==> config.mk <==
export PLATFORM = ihp-sg13g2
export DESIGN_NAME = dcache_wbb_l2_wb_ctrl
export DESIGN_NICKNAME = d
export VERILOG_FILES = /design/src/rtl/dcache_wbb_l2_wb_ctrl.sv
export SDC_FILE = /design/constraint.sdc
export NUM_CORES = 1
export LEC_CHECK = 0
export BUFFER_PORTS_ARGS = -buffer_cell sg13g2_buf_2
export CORE_MARGIN = 22
export CORE_UTILIZATION = 30
export CTS_CLUSTER_SIZE = 4
export DETAILED_ROUTE_END_ITERATION = 7
export MAX_ROUTING_LAYER = Metal4
export PLACE_DENSITY = 0.53
export SETUP_SLACK_MARGIN = 0.02
export SLEW_MARGIN = 20
export SYNTH_ARGS = -nofsm -noshare
export SYNTH_HDL_FRONTEND = slang
export SYNTH_SLANG_ARGS = --single-unit
==> constraint.sdc <==
create_clock -name clk_i -period 1.7 [get_ports clk_i]
set_input_delay 0.17 -clock clk_i [delete_from_list [all_inputs] [get_ports clk_i]]
set_output_delay 0.17 -clock clk_i [all_outputs]
set_load 0.02 [all_outputs]
==> src/rtl/dcache_wbb_l2_wb_ctrl.sv <==
`default_nettype none
// ============================================================================
// Module      : dcache_wbb_l2_wb_ctrl
// Description : Write-back controller between the L1 D-cache victim buffer
//               (WBB) and the L2 request/answer arbiter. Picks the next ready
//               victim, tags it, issues it to L2, and on each L2 answer tells
//               the WBB to retire (clr) or re-arm (wup) the matching entry.
//               Owns the write-back tag counter and the in-flight count.
// Options     : `define DCACHE_WBB_PERF_EN adds saturating completion / nack
//               counters; otherwise the perf ports are tied to zero.
// Ports       : clk_i, rst_ni (sync, active-low)
//               d1_busy_i                - D1 owns the WBB port this cycle
//               wbb_req_available_i,
//               wbb_line_i, wbb_line_addr_i - next ready victim from the WBB
//               wbb_put_wait_o, wbb_new_tag_o - park entry + assign tag
//               wbb_tag_cmp_o / wbb_tag_hit_i  - WBB tag lookup
//               wbb_clr_o, wbb_wup_o     - retire / wake the hit entry
//               l2_req_*                 - valid/ready write-back request
//               l2_ans_*                 - valid/ready tagged answer
//               outst_o, err_o           - in-flight count, sticky error
//               perf_wb_cnt_o, perf_nack_cnt_o - optional perf counters
// Revision    : 1.0 - initial release
// ============================================================================
module dcache_wbb_l2_wb_ctrl #(
    parameter  int LINE_W    = 512,
    parameter  int LADDR_W   = 26,
    parameter  int TAG_W     = 4,
    parameter  int MAX_OUTST = 4,
    localparam int OUTST_W   = $clog2(MAX_OUTST + 1)
) (
    input  logic                clk_i,
    input  logic                rst_ni,
    input  logic                d1_busy_i,
    input  logic                wbb_req_available_i,
    input  logic [LINE_W-1:0]   wbb_line_i,
    input  logic [LADDR_W-1:0]  wbb_line_addr_i,
    output logic                wbb_put_wait_o,
    output logic [TAG_W-1:0]    wbb_new_tag_o,
    output logic [TAG_W-1:0]    wbb_tag_cmp_o,
    input  logic                wbb_tag_hit_i,
    output logic                wbb_clr_o,
    output logic                wbb_wup_o,
    output logic                l2_req_valid_o,
    input  logic                l2_req_ready_i,
    output logic [LINE_W-1:0]   l2_req_line_o,
    output logic [LADDR_W-1:0]  l2_req_addr_o,
    output logic [TAG_W-1:0]    l2_req_tag_o,
    input  logic                l2_ans_valid_i,
    output logic                l2_ans_ready_o,
    input  logic [TAG_W-1:0]    l2_ans_tag_i,
    input  logic                l2_ans_ok_i,
    output logic [OUTST_W-1:0]  outst_o,
    output logic                err_o,
    output logic [31:0]         perf_wb_cnt_o,
    output logic [31:0]         perf_nack_cnt_o
);

    localparam logic [OUTST_W-1:0] c_max_outst = OUTST_W'(MAX_OUTST);

    typedef enum logic [0:0] {
        ST_IDLE = 1'b0,
        ST_REQ  = 1'b1
    } state_t;

    state_t               r_state;
    logic [TAG_W-1:0]     r_tag;
    logic [OUTST_W-1:0]   r_outst;
    logic                 r_err;
    logic [LINE_W-1:0]    r_line;
    logic [LADDR_W-1:0]   r_addr;
    logic [TAG_W-1:0]     r_req_tag;

    logic w_ans_ready;
    logic w_ans_hs;
    logic w_outst_nz;
    logic w_ans_good;
    logic w_ans_bad;
    logic w_start;

    // Answers are taken whenever D1 does not own the WBB port; held off
    // during reset so no WBB command can escape while state is being cleared.
    assign w_ans_ready = rst_ni & ~d1_busy_i;
    assign w_ans_hs    = l2_ans_valid_i & w_ans_ready;
    assign w_outst_nz  = (r_outst != '0);
    // An answer only acts on the WBB if it matches a parked entry and we
    // actually have something in flight; anything else is a protocol error.
    assign w_ans_good  = w_ans_hs & wbb_tag_hit_i & w_outst_nz;
    assign w_ans_bad   = w_ans_hs & ~(wbb_tag_hit_i & w_outst_nz);

    // Answer path owns the WBB port when it handshakes, so a new issue waits;
    // this also makes outst increment and decrement mutually exclusive.
    assign w_start = rst_ni & (r_state == ST_IDLE) & wbb_req_available_i &
                     ~d1_busy_i & (r_outst < c_max_outst) & ~w_ans_hs;

    always_ff @(posedge clk_i) begin
        if (!rst_ni) begin
            r_state   <= ST_IDLE;
            r_tag     <= '0;
            r_outst   <= '0;
            r_err     <= 1'b0;
            r_line    <= '0;
            r_addr    <= '0;
            r_req_tag <= '0;
        end else begin
            case (r_state)
                ST_IDLE: begin
                    if (w_start) begin
                        r_state   <= ST_REQ;
                        r_line    <= wbb_line_i;
                        r_addr    <= wbb_line_addr_i;
                        r_req_tag <= r_tag;
                    end
                end
                ST_REQ: begin
                    if (l2_req_ready_i) begin
                        r_state <= ST_IDLE;
                    end
                end
                default: r_state <= ST_IDLE;
            endcase

            if (w_start) begin
                r_tag <= r_tag + TAG_W'(1);
            end

            if (w_start) begin
                r_outst <= r_outst + OUTST_W'(1);
            end else if (w_ans_good) begin
                r_outst <= r_outst - OUTST_W'(1);
            end

            if (w_ans_bad) begin
                r_err <= 1'b1;
            end
        end
    end

    assign wbb_put_wait_o = w_start;
    assign wbb_new_tag_o  = r_tag;
    assign wbb_tag_cmp_o  = l2_ans_tag_i;
    assign wbb_clr_o      = w_ans_good & l2_ans_ok_i;
    assign wbb_wup_o      = w_ans_good & ~l2_ans_ok_i;

    assign l2_req_valid_o = (r_state == ST_REQ);
    assign l2_req_line_o  = r_line;
    assign l2_req_addr_o  = r_addr;
    assign l2_req_tag_o   = r_req_tag;
    assign l2_ans_ready_o = w_ans_ready;

    assign outst_o = r_outst;
    assign err_o   = r_err;

`ifdef DCACHE_WBB_PERF_EN
    logic [31:0] r_perf_wb;
    logic [31:0] r_perf_nack;

    always_ff @(posedge clk_i) begin
        if (!rst_ni) begin
            r_perf_wb   <= '0;
            r_perf_nack <= '0;
        end else begin
            if (w_ans_good && l2_ans_ok_i && (r_perf_wb != 32'hFFFF_FFFF)) begin
                r_perf_wb <= r_perf_wb + 32'd1;
            end
            if (w_ans_good && !l2_ans_ok_i && (r_perf_nack != 32'hFFFF_FFFF)) begin
                r_perf_nack <= r_perf_nack + 32'd1;
            end
        end
    end

    assign perf_wb_cnt_o   = r_perf_wb;
    assign perf_nack_cnt_o = r_perf_nack;
`else
    assign perf_wb_cnt_o   = '0;
    assign perf_nack_cnt_o = '0;
`endif

endmodule
`default_nettype wire

==> results of run 1 <==
==> cells by family after synthesis <==
group           synth area share [%]
other cells                   0.0326
compound gates                  11.3
buf+inv                         9.78
mux                           0.0815
flops                           60.6
xor+xnor                      0.0652
simple gates                    18.2
==> registers in the layout, summed over array words and instances (netlist names) <==
register / flops
outst_o: 3
wbb_new_tag_o: 4
err_o: 1
l2_req_tag_o: 4
l2_req_valid_o: 1
l2_req_addr_o: 26
l2_req_line_o: 512
==> timing repair <==
action / CTS / global route
endpoints found under the setup margin: 1 / 21
hold buffers: 541 / 0
pin swaps: 1 / 1
hold endpoints to repair: 542 / 0
setup buffers: 2 / 0
resized for setup: 3 / 8
==> through the flow <==
stage	cells	cell area (sq um)	hold slack, ns	power (W)
after floorplan	3094	49000	0.276	0.0190
after global placement	4256	57200	0.278	0.0197
after detailed placement	4257	57200	0.286	0.0197
after CTS	4998	75000	0.0145	0.0434
after global routing	5000	75100	0.0328	0.0443
final	5000	75100	0.0632	0.0433
==> layout make-up <==
class                   count  area [sq um]
fillers                  8251         71900
flip-flops and latches    551         27000
repair buffers           1962         21400
multi-input cells        1664         13200
clock buffers             197          8940
tie cells                 615          4460
inverters                   8          49.0
diodes                      2          10.9
clock inverters             1          5.44
==> cell usage after synthesis <==
cell      count
nor3_1        3
nor2b_1       2
or2_1         1
o21ai_1       3
inv_4         1
nand2b_1      4
xnor2_1       2
mux2_1        2
buf_8        10
or4_1         2
a22oi_1       2
tielo         1
nor4_1        1
buf_2        55
inv_1         7
buf_4         2
buf_16       57
nand2_2       1
dfrbpq_1    551
and2_1        2
buf_1       132
nand3_1       1
nand4_1       1
tiehi         1
a21oi_1     547
nand2_1    1085
nor2_1        5
==> metal layers <==
metal	global-route usage [%]	vias up
Metal3	17.3	558
Metal1	-	12839
Metal5	-	-
Metal2	27.8	12018
Metal4	0.324	0
==> worst register-to-register path, stage delays in order, from the launching register on <==
cell and delay, ns:
dfrbpq_1 0.19, nand2b_1 0.09, or4_1 0.13, buf_1 0.14, buf_8 0.11, buf_1 0.19, buf_2 0.19, buf_1 0.19
nand2_1 0.11, a21oi_1 0.11
==> layout by cell type (no fill, tap or decap) <==
master / n
or2_1: 1
nor2b_1: 2
nand2_2: 1
mux2_1: 2
antennanp: 2
a21oi_1: 547
buf_16: 198
buf_1: 270
nor3_1: 2
nand4_1: 1
dfrbpq_1: 551
o21ai_1: 3
tiehi: 551
nor4_1: 1
inv_4: 1
buf_8: 10
and2_1: 2
dlygate4sd3_1: 541
nand2b_1: 4
nor3_2: 1
a22oi_1: 2
nand2_1: 1085
xnor2_1: 2
nor2_1: 5
buf_4: 6
tielo: 64
inv_1: 8
nand3_1: 1
or4_1: 2
buf_2: 1134
==> path summary, 6_finish.rpt <==
| kind | startpoint | endpoint | slack (ns) | depth (start not counted) |
|---|---|---|---|---|
| max | d1_busy_i | l2_req_line_o[294]$_SDFFE_PN0P_ | 0.09 | 11 |
| min | wbb_tag_hit_i | err_o$_SDFFE_PN0P_ | 0.06 | 4 |
| max reg2reg | l2_req_valid_o$_SDFF_PN0_ | l2_req_line_o[294]$_SDFFE_PN0P_ | 0.14 | 9 |
| min reg2reg | l2_req_line_o[290]$_SDFFE_PN0P_ | l2_req_line_o[290]$_SDFFE_PN0P_ | 0.29 | 2 |
==> power by group <==
part / switching [W] / internal (W)
Clock: 0.00598 / 0.0168
Combinational: 0.00121 / 0.00130
Sequential: 0.0000874 / 0.0179
Total: 0.00728 / 0.0360
==> results.toml, run 1 <==
[status]
outcome = "complete, but fails checks"
violations = "fanout limit"

[floorplanning]
die_h_microns = 429
start_util_pct = 30.3
die_area_sq_um = 184000
taps = 0
die_x_microns = 429
core_sq_um = 147000
num_rows = 101
io_pins = 1173

[worst_setup_path]
startpoint_type = "input port"
crit_family = "buffers and inverters"
crit_buf_inv = 7
crit_path_cell_trace = "dlygate4sd3_1 > buf_2 > nand2b_1 > or4_1 > buf_1 > buf_8 > buf_1 > buf_2 > buf_1 > nand2_1 > a21oi_1"
critical-path-max-stage-delay_ns = 0.38
crit_top_cell = "buf_1"
end_kind = "flop"
required_ns = 1.97
crit_fanout = 8
critPathSlowestCell = "dlygate4sd3_1"
critPathKind = "in2reg"
arrival_ns = 1.88

[logic_synthesis]
synth.top_cell.area_share_pct = 60.6
ys_warn_count = 1
synth_cell_types = 27
synth_top_area_cell = "dfrbpq_1"
ys_seq_area_share_pct = 60.6
syn_inst = 2481
synth_area_per_cell_sq_um = 17.9
syn-cell-area_sq_um = 44500
synth_area_leaders = "dfrbpq_1 61%, nand2_1 18%, a21oi_1 11%, buf_16 5.8%, buf_1 2.2%"
synth_seq_cells = 551

[clock_network]
clk_latency_ns = 0.42
htree_levels = 5
numCtsBuffers = 187
cts_tree = "built"
cts_root_buf = "buf_16"
clock_sinks = 551
clockBufferDepth = 4
cts.clk_slew.worst_paths_ns = 0.02

[sta]
hold_viol = 0
fin_crit_sh_pct = 94.6
slew_headroom_pct = 89.6
drv_fanout = 1
worst_slack_ns = 0.0910
max_freq_mhz = 621
rsz0062_at_grt = "false"
setup_viol = 0
slew_viol_final = 0
period_needed_ns = 1.61
tightest_slew_ns = 0.260
fin_worst_skew_ns = 0.0389
fin_setup_tns_ns = 0

[global_routing]
grt_pass1_vias = 26601
grt_pass1_wl_microns = 226000
track_usage_pct = 15.3
antenna_found_initial = 2
grt_max_degree = 17
overflow = 0

[detailed_routing]
wl_metal2_microns = 88000
drc_errors = 0
drt-initial-drc-count = 1346
wl_metal3_microns = 70600
vias = 25415
viasPerCell = 5.08
top_layer_used = "Metal4"
ant_nets = 0
totalWireLength_microns = 164000
dr.pass1.iters = 5
wl_per_cell_microns = 32.7
wl_metal4_microns = 4970

[pwr]
ir_drop_mv = 17.8
power_per_cell_area_nw_per_um2 = 577
power_leakage_nw = 5140

[finish]
postLayoutCoreUtil_pct = 51.1
nets = 5539
area_delta_synth_final_pct = 68.6
drive_gt1_share_pct = 27.0

[hold_path]
hold_class = "in2reg"

[placed_design]
dp_hpwl_microns = 129000
port_buffers = 1100
gp_congestion = 0.810
place_ws_ns = 0.101

[flow_run]
maxCapViolations = 0
Power figures use the tool's default switching activity.
==> run 2, diff against run 1 <==
--- a/config.mk
+++ b/config.mk
@@ -10,8 +10,10 @@
 export CORE_UTILIZATION = 30
 export CTS_CLUSTER_SIZE = 4
 export DETAILED_ROUTE_END_ITERATION = 7
+export HOLD_SLACK_MARGIN = 0.02
 export MAX_ROUTING_LAYER = Metal4
 export PLACE_DENSITY = 0.53
+export RECOVER_POWER = 25
 export SETUP_SLACK_MARGIN = 0.02
 export SLEW_MARGIN = 20
 export SYNTH_ARGS = -nofsm -noshare
==> results.toml, run 2 (synthesis results as in run 1) <==
[status]
outcome = "complete, but fails checks"
violations = "fanout limit"

[clock_network]
numCtsBuffers = 187
cts_tree = "built"
htree_levels = 5
cts.clk_slew.worst_paths_ns = 0.02
clk_latency_ns = 0.42
cts_root_buf = "buf_16"
clock_sinks = 551
clockBufferDepth = 4

[pwr]
swShare_pct = 16.8
power_leakage_nw = 5130
p_int_w = 0.0360
p_seq_share_pct = 41.6
power_per_cell_area_nw_per_um2 = 580
pwr-share-clk_pct = 52.6
ir_drop_mv = 17.8
comb_power_share_pct = 5.7
switchingPower_w = 0.00726

[global_routing]
grt_pass1_vias = 26611
grt_pass1_wl_microns = 226000
grt_max_degree = 17
track_usage_pct = 15.3
antenna_found_initial = 2
overflow = 0

[detailed_routing]
dr.pass1.iters = 5
totalWireLength_microns = 163000
drc_errors = 0
ant_nets = 0
wl_metal3_microns = 70600
viasPerCell = 5.08
wl_metal2_microns = 87800
wl_per_cell_microns = 32.6
vias = 25424
drt-initial-drc-count = 1380
wl_metal4_microns = 4870

[worst_setup_path]
required_ns = 1.97
end_kind = "flop"
critical-path-max-stage-delay_ns = 0.37
reg2reg_depth = 9
cp_num_cells = 11
crit_path_cell_trace = "dlygate4sd3_1 > buf_2 > nand2b_1 > or4_1 > buf_1 > buf_8 > buf_1 > buf_2 > buf_1 > nand2_1 > a21oi_1"
crit_top_cell = "buf_1"
arrival_ns = 1.87
critPathSlowestCell = "dlygate4sd3_1"
crit_fanout = 8
crit_buf_inv = 7
crit_family = "buffers and inverters"
critPathKind = "in2reg"
startpoint_type = "input port"

[sta]
setup_viol = 0
drv_fanout = 1
fin_worst_skew_ns = 0.0391
period_needed_ns = 1.60
slew_viol_final = 0
fin_setup_tns_ns = 0
fin_crit_sh_pct = 94.4
hold_viol = 0
rsz0062_at_grt = "false"
slew_headroom_pct = 89.5
worst_slack_ns = 0.0956
tightest_slew_ns = 0.262
holdWs_ns = 0.102
max_freq_mhz = 623

[floorplanning]
die_h_microns = 429
die_area_sq_um = 184000
num_rows = 101
taps = 0
die_x_microns = 429
io_pins = 1173
core_sq_um = 147000
start_util_pct = 30.3

[hold_path]
whs_path_depth = 3
hold_class = "in2reg"

[finish]
nets = 5541
largest_reg_flops = 512
drive_gt1_share_pct = 21.6
final_common_cell = "nand2_1"
postLayoutCoreUtil_pct = 50.8
fillers = 8355
final_cell_mix = "1,085 x nand2_1, 863 x buf_2, 551 x dfrbpq_1, 551 x tiehi, 547 x a21oi_1"
area_delta_synth_final_pct = 67.6

[placed_design]
dp_hpwl_microns = 129000
gp_congestion = 0.810
place_ws_ns = 0.101
port_buffers = 1100

[flow_run]
maxCapViolations = 0
run 2: cell types whose count changed in the layout (fill, tap and decap cells not counted):
cell,change
dlygate4sd3_1,+2
buf_1,+271
buf_2,-271
run 2: power by group through the flow:
stage | logic, W | registers (W) | clock network, W
global placement | 0.00161 | 0.0181 | 0
finish | 0.00248 | 0.0180 | 0.0228
CTS | 0.00245 | 0.0180 | 0.0229
floorplan | 0.000718 | 0.0183 | 0
detailed placement | 0.00161 | 0.0181 | 0
global route | 0.00266 | 0.0180 | 0.0236
run 2: worst register-to-register path: stages (launching register included):
cell	delay, ns
dfrbpq_1	0.19
nand2b_1	0.09
or4_1	0.13
buf_1	0.14
buf_8	0.11
buf_1	0.19
buf_2	0.19
buf_1	0.19
nand2_1	0.11
a21oi_1	0.11
run 2: final timing paths:
kind                                                 startpoint                         endpoint  slack [ns]
worst max-delay path                                  d1_busy_i  l2_req_line_o[294]$_SDFFE_PN0P_         0.1
worst min-delay path                                     rst_ni    wbb_new_tag_o[3]$_SDFFE_PN0P_        0.10
worst max register to register        l2_req_valid_o$_SDFF_PN0_  l2_req_line_o[294]$_SDFFE_PN0P_        0.13
worst min register to register  l2_req_line_o[290]$_SDFFE_PN0P_  l2_req_line_o[290]$_SDFFE_PN0P_        0.29
run 2: timing repair:
action	in CTS	in global routing
pin swaps	1	1
hold buffers	543	0
setup endpoints to repair	1	21
hold endpoints to repair	542	0
resized for setup	3	8
setup buffers	2	0
run 2: final cells by class:
class                   instances  area, sq um  share of cell area, %
flip-flops and latches        551        27000                   36.2
repair buffers               1964        21000                   28.1
clock inverters                 1         5.44                0.00729
diodes                          2         10.9                 0.0146
inverters                       8         49.0                 0.0656
clock buffers                 197         8940                   12.0
tie cells                     615         4460                   5.98
multi-input cells            1664        13200                   17.7
run 2: layer usage:
layer / GRT usage, % / vias to the layer above / share of wire [%]
Metal1: - / 12833 / -
Metal5: - / - / 0
Metal2: 27.8 / 12033 / 54
Metal3: 17.3 / 558 / 43
Metal4: 0.324 / 0 / 3.0
run 2: per-stage QoR:
stage,cells,area [sq um],power (W)
6_report,5002,74600,0.0433
5_1_grt,5002,74600,0.0443
2_1_floorplan,3094,49000,0.0190
3_3_place_gp,4256,57200,0.0197
3_5_place_dp,4257,57200,0.0197
4_1_cts,5000,75100,0.0434
==> run 3, diff against run 2 <==
--- a/config.mk
+++ b/config.mk
@@ -14,8 +14,9 @@
 export MAX_ROUTING_LAYER = Metal4
 export PLACE_DENSITY = 0.53
 export RECOVER_POWER = 25
+export REMOVE_ABC_BUFFERS = 1
 export SETUP_SLACK_MARGIN = 0.02
-export SLEW_MARGIN = 20
+export SLEW_MARGIN = 25
 export SYNTH_ARGS = -nofsm -noshare
 export SYNTH_HDL_FRONTEND = slang
 export SYNTH_SLANG_ARGS = --single-unit
==> results.toml, run 3 (synthesis results as in run 1) <==
[pwr]
swShare_pct = 16.6
pwr-share-clk_pct = 52.5
comb_power_share_pct = 5.8
power_per_cell_area_nw_per_um2 = 575
p_int_w = 0.0360
p_seq_share_pct = 41.7
switchingPower_w = 0.00715
ir_drop_mv = 18.7
power_leakage_nw = 5120

[finish]
fillers = 8330
area_delta_synth_final_pct = 68.6
diodes = 0
final_cell_mix = "1,085 x nand2_1, 877 x buf_2, 551 x tiehi"
nets = 5554
stdcell_count = 5013
final_common_cell = "nand2_1"
drive_gt1_share_pct = 22.2
largest_reg_flops = 512

[status]
violations = "fanout limit"
outcome = "complete, but fails checks"

[placed_design]
port_buffers = 1100
dp.cells = 4266
gp_congestion = 0.810
dp_hpwl_microns = 124000

[hold_path]
whs_path_depth = 4
hold_class = "in2reg"
worst_hold_path.endpoint = "outst_o[1]$_SDFFE_PN0P_"
min_from = "wbb_tag_hit_i"

[detailed_routing]
viasPerCell = 4.97
drt-initial-drc-count = 1154
wl_metal3_microns = 70400
drc_errors = 0
wl_per_cell_microns = 31.0
totalWireLength_microns = 155000
dr.pass1.iters = 5
wl_metal2_microns = 80800
ant_nets = 0
top_layer_used = "Metal4"
vias = 24936
wl_metal4_microns = 3940

[worst_setup_path]
critPathKind = "in2reg"
crit_buf_inv = 9
crit_fanout = 8
reg2reg_from = "l2_req_valid_o$_SDFF_PN0_"
critPathSlowestCell = "dlygate4sd3_1"
crit_start = "rst_ni"
crit_path_cell_trace = "dlygate4sd3_1 > buf_2 > nand2b_1 > or4_1 > buf_1 > buf_1 > buf_4 > buf_8 > buf_4 > buf_2 > buf_1 > nand2_1 > a21oi_1"
crit_family = "buffers and inverters"
startpoint_type = "input port"
required_ns = 1.96
reg2reg_depth = 12
arrival_ns = 1.88
critical-path-max-stage-delay_ns = 0.40
rrSetupSlack_ns = 0.14
end_kind = "flop"
r2r-end = "l2_req_line_o[289]$_SDFFE_PN0P_"
crit_top_cell = "buf_1"

[floorplanning]
start_util_pct = 30.3
io_pins = 1173
core_sq_um = 147000
die_area_sq_um = 184000
taps = 0
num_rows = 101
die_x_microns = 429
die_h_microns = 429

[clock_network]
cts_root_buf = "buf_16"
clock_sinks = 551
clk_latency_ns = 0.43
htree_levels = 5
cts_tree = "built"
numCtsBuffers = 187
clockBufferDepth = 4
cts.clk_slew.worst_paths_ns = 0.02

[sta]
fin_crit_sh_pct = 95.2
rsz0062_at_grt = "true"
setup_viol = 0
tightest_slew_ns = 0.249
fin_worst_skew_ns = 0.0414
slew_headroom_pct = 90.1
hold_viol = 0
fin_setup_tns_ns = 0
slew_viol_final = 0
max_freq_mhz = 618
drv_fanout = 1
period_needed_ns = 1.62

[global_routing]
track_usage_pct = 14.6
grt_pass1_wl_microns = 218000
antenna_found_initial = 0
grt_pass1_vias = 26586
overflow = 0
grt_max_degree = 17

[flow_run]
maxCapViolations = 0
## run 3: worst max-delay path by stage
stage / to / slack, ns / cells past startpoint
finish: l2_req_line_o[311]$_SDFFE_PN0P_ / 0.08 / 13
global route: wbb_put_wait_o / -0.002 / 6
CTS: l2_req_line_o[211]$_SDFFE_PN0P_ / 0.03 / 10
detailed placement: l2_req_line_o[470]$_SDFFE_PN0P_ / -0.16 / 11
global placement: l2_req_line_o[217]$_SDFFE_PN0P_ / 0.20 / 9
floorplan: outst_o[0]$_SDFFE_PN0P_ / -8.61 / 5
## run 3: worst min-delay path, cell delays in order
cell and delay [ns]:
buf_2 0.07, nand2_1 0.06, or4_1 0.10, a22oi_1 0.07
## run 3: per-stage QoR
step | total power, W | cell area, sq um | hold WS (ns) | setup slack [ns] | util, %
detailed placement | 0.0197 | 57500 | 0.285 | -0.156 | 39.1
finish | 0.0432 | 75100 | 0.117 | 0.0813 | 51.1
global route | 0.0442 | 75100 | 0.0207 | -0.00187 | 51.1
floorplan | 0.0189 | 44700 | 0.276 | -8.61 | -
global placement | 0.0197 | 57500 | 0.283 | 0.196 | 39.1
CTS | 0.0433 | 75400 | 0.0268 | 0.0258 | 51.3
## run 3: layout make-up
type / instances / area [sq um] / area share [%]
clock buffer: 197 / 8940 / 11.9
clock inverter: 1 / 5.44 / 0.00725
inverter: 8 / 49.0 / 0.0653
multi-input combinational: 1664 / 13200 / 17.5
sequential: 551 / 27000 / 36.0
tie: 615 / 4460 / 5.95
timing repair buffer: 1977 / 21500 / 28.6
## run 3: what timing repair did
item | 4_1_cts | 5_1_grt
gates resized for setup | 6 | 24
hold buffers | 543 | 2
pin swaps | 1 | 1
endpoints found under the hold margin | 542 | 3
endpoints found under the setup margin | 25 | 41
cloned | 0 | 0
setup buffers | 3 | 2
## run 3: power by group through the flow
stage          Combinational (W)  Clock (W)  Sequential (W)
2_1_floorplan           0.000654          0          0.0183
3_3_place_gp             0.00161          0          0.0181
3_5_place_dp             0.00161          0          0.0181
4_1_cts                  0.00245     0.0228          0.0180
5_1_grt                  0.00267     0.0235          0.0180
6_report                 0.00248     0.0227          0.0180
## run 3: per-layer routing
layer | vias to the layer above | track usage, %
Metal4 | 0 | 0.154
Metal3 | 504 | 17.3
Metal1 | 12867 | -
Metal2 | 11565 | 25.6
Metal5 | - | -
